`src/rtl/dispatch_pkg.sv`:
```
// dispatch_pkg: shared definitions for the dispatch queue.
//   DQ_BUNDLE_W       width of one decoded ID/EX bundle
//   DQ_*_OFF / DQ_*_W bit offset and width of each bundle field
//   dq_bundle_t       packed view of a bundle; pc occupies the MSBs
package dispatch_pkg;

  localparam int DQ_PC_W         = 32;
  localparam int DQ_OPCODE_W     = 7;
  localparam int DQ_FUNCT3_W     = 3;
  localparam int DQ_FUNCT7_W     = 7;
  localparam int DQ_REG_W        = 5;
  localparam int DQ_IMM_W        = 32;
  localparam int DQ_STORE_SIZE_W = 2;

  localparam int DQ_STORE_SIZE_OFF = 0;
  localparam int DQ_HAS_IMM_OFF    = 2;
  localparam int DQ_MEM_TO_REG_OFF = 3;
  localparam int DQ_MEM_WRITE_OFF  = 4;
  localparam int DQ_MEM_READ_OFF   = 5;
  localparam int DQ_REG_WRITE_OFF  = 6;
  localparam int DQ_LW_SW_OFF      = 7;
  localparam int DQ_IMM_OFF        = 8;
  localparam int DQ_DEST_REG_OFF   = DQ_IMM_OFF + DQ_IMM_W;          // 40
  localparam int DQ_SRC_REG2_OFF   = DQ_DEST_REG_OFF + DQ_REG_W;     // 45
  localparam int DQ_SRC_REG1_OFF   = DQ_SRC_REG2_OFF + DQ_REG_W;     // 50
  localparam int DQ_FUNCT7_OFF     = DQ_SRC_REG1_OFF + DQ_REG_W;     // 55
  localparam int DQ_FUNCT3_OFF     = DQ_FUNCT7_OFF + DQ_FUNCT7_W;    // 62
  localparam int DQ_OPCODE_OFF     = DQ_FUNCT3_OFF + DQ_FUNCT3_W;    // 65
  localparam int DQ_PC_OFF         = DQ_OPCODE_OFF + DQ_OPCODE_W;    // 72

  localparam int DQ_BUNDLE_W = DQ_PC_OFF + DQ_PC_W;                  // 104

  typedef struct packed {
    logic [DQ_PC_W-1:0]         pc;
    logic [DQ_OPCODE_W-1:0]     opcode;
    logic [DQ_FUNCT3_W-1:0]     funct3;
    logic [DQ_FUNCT7_W-1:0]     funct7;
    logic [DQ_REG_W-1:0]        src_reg1;
    logic [DQ_REG_W-1:0]        src_reg2;
    logic [DQ_REG_W-1:0]        dest_reg;
    logic [DQ_IMM_W-1:0]        imm;
    logic                       lw_sw;
    logic                       reg_write;
    logic                       mem_read;
    logic                       mem_write;
    logic                       mem_to_reg;
    logic                       has_imm;
    logic [DQ_STORE_SIZE_W-1:0] store_size;
  } dq_bundle_t;

endpackage

```
`src/rtl/dispatch_queue_storage.sv`:
```
// dq_storage_ram: DEPTH x BW entry array for the dispatch queue.
//   clk, rstn      clock, async active-low reset (clears every entry)
//   we/waddr/wdata single write port, written on the rising edge
//   raddr/rdata    asynchronous read port
module dq_storage_ram #(
  parameter int DEPTH = 4,
  parameter int BW    = 104,
  parameter int AW    = $clog2(DEPTH)
) (
  input  logic          clk,
  input  logic          rstn,
  input  logic          we,
  input  logic [AW-1:0] waddr,
  input  logic [BW-1:0] wdata,
  input  logic [AW-1:0] raddr,
  output logic [BW-1:0] rdata
);

  logic [BW-1:0] mem_q [DEPTH];
  logic [BW-1:0] mem_d [DEPTH];

  always_comb begin
    mem_d = mem_q;
    if (we) mem_d[waddr] = wdata;
  end

  always_ff @(posedge clk or negedge rstn) begin
    if (!rstn) begin
      for (int i = 0; i < DEPTH; i++) mem_q[i] <= '0;
    end else begin
      mem_q <= mem_d;
    end
  end

  assign rdata = mem_q[raddr];

endmodule

```
`src/rtl/dispatch_queue.sv`:
```
// dispatch_queue: FIFO of decoded instruction bundles between ID/EX and issue.
//   clk, rstn                   clock, async active-low reset
//   in_valid/in_bundle/in_ready push side (in_ready never depends on out_ready)
//   out_valid/out_bundle/out_ready pop side, head of queue
//   flush                       synchronous discard of all entries, wins over push/pop
//   count                       current occupancy
// Optional feature: define DISPATCH_QUEUE_BYPASS_EN to let an empty queue pass
// a bundle straight through in the same cycle; otherwise latency is fixed at 1.
module dispatch_queue
  import dispatch_pkg::*;
#(
  parameter int DEPTH = 4,
  parameter int BW    = DQ_BUNDLE_W
) (
  input  logic                     clk,
  input  logic                     rstn,
  input  logic                     in_valid,
  input  logic [BW-1:0]            in_bundle,
  output logic                     in_ready,
  output logic                     out_valid,
  output logic [BW-1:0]            out_bundle,
  input  logic                     out_ready,
  input  logic                     flush,
  output logic [$clog2(DEPTH):0]   count
);

  localparam int PTR_W = $clog2(DEPTH);
  localparam int CNT_W = PTR_W + 1;
  localparam logic [CNT_W-1:0] FULL_CNT = CNT_W'(DEPTH);

  logic [PTR_W-1:0] wr_ptr_q, wr_ptr_d;
  logic [PTR_W-1:0] rd_ptr_q, rd_ptr_d;
  logic [CNT_W-1:0] count_q, count_d;
  // Held low through reset so in_ready rises only at the first edge after release.
  logic             ready_en_q, ready_en_d;

  logic             empty, full, push, pop, wr_en;
  logic [BW-1:0]    head;

  dq_storage_ram #(
    .DEPTH (DEPTH),
    .BW    (BW),
    .AW    (PTR_W)
  ) u_storage (
    .clk   (clk),
    .rstn  (rstn),
    .we    (wr_en),
    .waddr (wr_ptr_q),
    .wdata (in_bundle),
    .raddr (rd_ptr_q),
    .rdata (head)
  );

  always_comb begin
    empty    = (count_q == '0);
    full     = (count_q == FULL_CNT);
    in_ready = ready_en_q && !full;
    push     = in_valid && in_ready;
    pop      = !empty && out_ready;
    wr_en    = push && !flush;
`ifdef DISPATCH_QUEUE_BYPASS_EN
    // Empty queue: present the incoming bundle directly; if it is taken
    // this cycle it never lands in storage.
    if (empty && !flush && ready_en_q) begin
      out_valid  = in_valid;
      out_bundle = in_bundle;
      if (out_ready) wr_en = 1'b0;
    end else begin
      out_valid  = !empty;
      out_bundle = head;
    end
`else
    out_valid  = !empty;
    out_bundle = head;
`endif
  end

  always_comb begin
    wr_ptr_d   = wr_ptr_q;
    rd_ptr_d   = rd_ptr_q;
    count_d    = count_q;
    ready_en_d = 1'b1;
    if (flush) begin
      wr_ptr_d = '0;
      rd_ptr_d = '0;
      count_d  = '0;
    end else begin
      // Pointers wrap for free since DEPTH is a power of two.
      if (wr_en) wr_ptr_d = wr_ptr_q + PTR_W'(1);
      if (pop)   rd_ptr_d = rd_ptr_q + PTR_W'(1);
      case ({wr_en, pop})
        2'b10:   count_d = count_q + CNT_W'(1);
        2'b01:   count_d = count_q - CNT_W'(1);
        default: count_d = count_q;
      endcase
    end
  end

  always_ff @(posedge clk or negedge rstn) begin
    if (!rstn) begin
      wr_ptr_q   <= '0;
      rd_ptr_q   <= '0;
      count_q    <= '0;
      ready_en_q <= 1'b0;
    end else begin
      wr_ptr_q   <= wr_ptr_d;
      rd_ptr_q   <= rd_ptr_d;
      count_q    <= count_d;
      ready_en_q <= ready_en_d;
    end
  end

  assign count = count_q;

endmodule

```
`config.mk`:
```
export PLATFORM = asap7
export DESIGN_NAME = dispatch_queue
export DESIGN_NICKNAME = d
export VERILOG_FILES = /design/src/rtl/dispatch_pkg.sv /design/src/rtl/dispatch_queue_storage.sv /design/src/rtl/dispatch_queue.sv
export SDC_FILE = /design/constraint.sdc
export NUM_CORES = 1
export LEC_CHECK = 0
export CAP_MARGIN = 0
export CORE_ASPECT_RATIO = 0.6
export CORE_MARGIN = 1.5
export CORE_UTILIZATION = 25
export CORNER = BC
export DETAILED_ROUTE_END_ITERATION = 7
export DONT_BUFFER_PORTS = 1
export PLACE_DENSITY = 0.47
export SLEW_MARGIN = 30
export SYNTH_ARGS = -nofsm -noshare
export SYNTH_HDL_FRONTEND = slang
export SYNTH_SLANG_ARGS = --single-unit
```
`constraint.sdc`:
```
# times in ps, capacitances in fF
create_clock -name clk -period 230 [get_ports clk]
set_input_delay 46 -clock clk [delete_from_list [all_inputs] [get_ports clk]]
set_output_delay 46 -clock clk [all_outputs]
set_load 1 [all_outputs]
```
==> out/qor.txt <==
Status = finished with violations
Failing checks = setup timing
Max_slew headroom = 29.2%
Die Ht = 30.2 microns
DR vias/cell = 7.15
Setup violators final = 108
Unrepaired setup endpoints after global routing = yes
Largest family of logic cells by synthesized area = compound AO/OA/AOI/OAI gates
Worst-path clk slew = 23 ps
Initial core utilization = 25.2%
DRC = 0
Die area = 1460 sq um
Startpoint Class = flop
Total GRT Usage = 6.72%
CTS H-tree depth = 1
Final net count = 3111
Xor-xnor portion of the synthesized cell area = 0.104%
Share of cells above drive strength 1 = 34.1%
Rows = 100
Max-Cap Viols = 0
Clock root buffer master = BUFx16f
Fin worst setup slack = -96.0 ps
Synth cell types = 30
Post-synthesis adder-cell area fraction = 0%
Final Hold Fails = 0
Dpl cells = 2716
Mapped Cells = 2094
Via count = 23400
Top cells by area, synth = DFFASRHQNx1, AO21x1, NOR2x1
Worst vdd ir = 8.83 mV
Final cell count without fillers = 3270
Slowest library cell on the worst path = DFFASRHQNx1
Min-Delay Path Class = primary input to flop
Crit path DAT = 280 ps
Seq cells post-synth = 424
Req. time, crit path = 184 ps
Total Power = 0.00830 W
Switching power total = 0.00250 W
Synth Warn # = 1
Seq pwr share = 43.0%
Share of the synthesized area in the top cell type = 52.1%
Die W = 48.4 microns
Core Box Area = 1220 sq um
Synth Cell Area = 309 sq um
P_leak = 238 nW
Complex-gate fraction of the synthesized area = 23.0%
RD Place Congestion = 0.536
Period minus WS final = 326 ps
Max-slew violation count = 0
CTS sink count = 424
N_diodes = 0
First-pass GRT wire length = 12.5 mm
Largest net degree at the start of global routing = 149
Slew @ Worst Pin = 227 ps
Vias in the first global route = 20600
Period utilisation layout = 142%
Synth Flop Type = DFFASRHQNx1
Asr flop ratio synth = 100%
I/O pins = 218
Crit. End Element = output pin
Gr ovfl total = 0
Layout area overhead = 28.8%
Final WL = 8.88 mm
Cell with the most instances after synthesis = AO21x1
Starting DRC count in detailed routing = 531
Post-DRT Antenna Nets = 0
Worst path max stage delay = 49 ps
Yosys top cell by area = DFFASRHQNx1
Worst skew pair latency = 68 ps
Crit Path Max Fanout = 32
Clk network pwr share = 30.5%
DP HPWL = 5.28 mm
Switch share = 30.1%
P_int = 0.00580 W
Simple-gate portion of the synthesized area = 18.6%
DR pass1 iterations = 6
CTS tree = built
Pwr dens = 20900 nW/um^2
Combinational Power Share = 26.4%
Clock Skew = 6.27 ps
Synthesized area per cell = 0.147 sq um
Sequential area share after synthesis = 52.1%
Max clock buf depth = 3
Wire length per cell = 2.72 microns
WS Path Type = flop to output pin
Buffers on Ports = 0
CTS buffer count = 23
Crit path cell chain = BUFx6f, BUFx12f, INVx8, BUFx24, OAI21x1, AO21x1
Post-synth top cells = AO21x1, DFFASRHQNx1, NOR2x1
FMAX = 3070 MHz
worst max-delay path, delay by kind of cell, from the launching register on:
kind                   cells  cell delay, ps
AOI/OAI and AO/OA          2              47
buffers and inverters      4              63
DFF                        1              49
flip-flops by register name (all words and copies together), names as in the netlist:
register and cells:
wr_ptr_q 2, count 3, ready_en_q 1, u_storage.mem_q 416, rd_ptr_q 2
logic make-up after synthesis:
family,after synthesis
compound gates,739
xor+xnor,2
buf+inv,276
flops,424
other cells,1
simple gates,652
metal layers:
metal | GRT usage, % | vias to the layer above | wire (microns)
M6 | 0 | 0 | 0
M3 | 12.6 | 1432 | 3980
M2 | 17.3 | 13500 | 3770
M1 | - | 8283 | -
M4 | 1.96 | 202 | 881
M5 | 1.10 | 0 | 241
M7 | 0 | - | 0
through the flow:
step	area, sq um	setup TNS (ps)	hold slack, ps	util, %	setup WS (ps)
floorplan	327	0	29.1	-	21.1
global placement	334	-3.67	38.2	27.3	-0.693
detailed placement	334	-8.19	39.2	27.3	-1.38
CTS	383	-5951	0.132	31.3	-60.6
global route	398	-8025	1.39	32.5	-114
finish	398	-6378	5.86	32.5	-96.0
power by group through the flow:
stage               registers [W]  clock network [W]  logic, W
floorplan                 0.00356                  0   0.00155
global placement          0.00361                  0   0.00176
detailed placement        0.00361                  0   0.00177
CTS                       0.00356            0.00259   0.00213
global route              0.00360            0.00266   0.00232
finish                    0.00357            0.00254   0.00219
area by class of cell:
class                           count  area, sq um
Timing Repair inverter              1       0.0583
Tap cell                          251         7.32
Timing Repair Buffer              619         63.2
Tie cell                          425         18.6
Inverter                          115         5.26
Clock inverter                     12         1.59
Sequential cell                   424          161
Fill cell                        5542          826
Multi-Input combinational cell   1393          130
Clock buffer                       30         10.9
worst paths after layout:
path                                                      start                          endpoint  slack, ps  cells after the start
worst max-delay path                    rd_ptr_q[0]$_DFFE_PN0P_                    out_bundle[86]        -96                      6
worst min-delay path                              in_bundle[92]   u_storage.mem_q[92]$_DFFE_PN0P_          6                      3
worst max register to register             count[0]$_DFFE_PN0P_  u_storage.mem_q[212]$_DFFE_PN0P_         -6                     10
worst min register to register  u_storage.mem_q[60]$_DFFE_PN0P_   u_storage.mem_q[60]$_DFFE_PN0P_         50                      2
max in group asynchronous                                  rstn  u_storage.mem_q[227]$_DFFE_PN0P_        108                      3
min in group asynchronous                                  rstn   u_storage.mem_q[10]$_DFFE_PN0P_         11                      2
placed cells by master, fill, tap and decap left out, types with 2 or more instances in the layout:
| master | count |
|---|---|
| BUFx3 | 81 |
| INVx4 | 4 |
| BUFx4 | 7 |
| OR2x2 | 107 |
| BUFx12 | 2 |
| NAND2x2 | 17 |
| OA21x2 | 2 |
| BUFx4f | 23 |
| AND4x2 | 4 |
| OR3x1 | 5 |
| BUFx10 | 2 |
| OA211x2 | 105 |
| INVx5 | 3 |
| AO21x2 | 11 |
| BUFx16f | 9 |
| AOI21x1 | 2 |
| INVx1 | 109 |
| INVx8 | 2 |
| AND3x1 | 8 |
| BUFx12f | 40 |
| NAND2x1 | 88 |
| OAI21x1 | 105 |
| BUFx6f | 59 |
| INVx3 | 4 |
| INVx2 | 4 |
| BUFx8 | 6 |
| BUFx24 | 25 |
| AND2x2 | 106 |
| TIEHIx1 | 425 |
| BUFx2 | 395 |
| XNOR2x2 | 2 |
| NOR2x2 | 3 |
| AO21x1 | 513 |
| NOR2x1 | 309 |
| DFFASRHQNx1 | 424 |
what timing repair did:
item                                    4_1_cts  5_1_grt
endpoints found under the setup margin      106      191
pin swaps                                    50       54
gates cloned                                 13       25
hold endpoints to repair                    563        2
setup buffers                                15       63
hold buffers                                395        2
(Power assumes the default switching activity.)
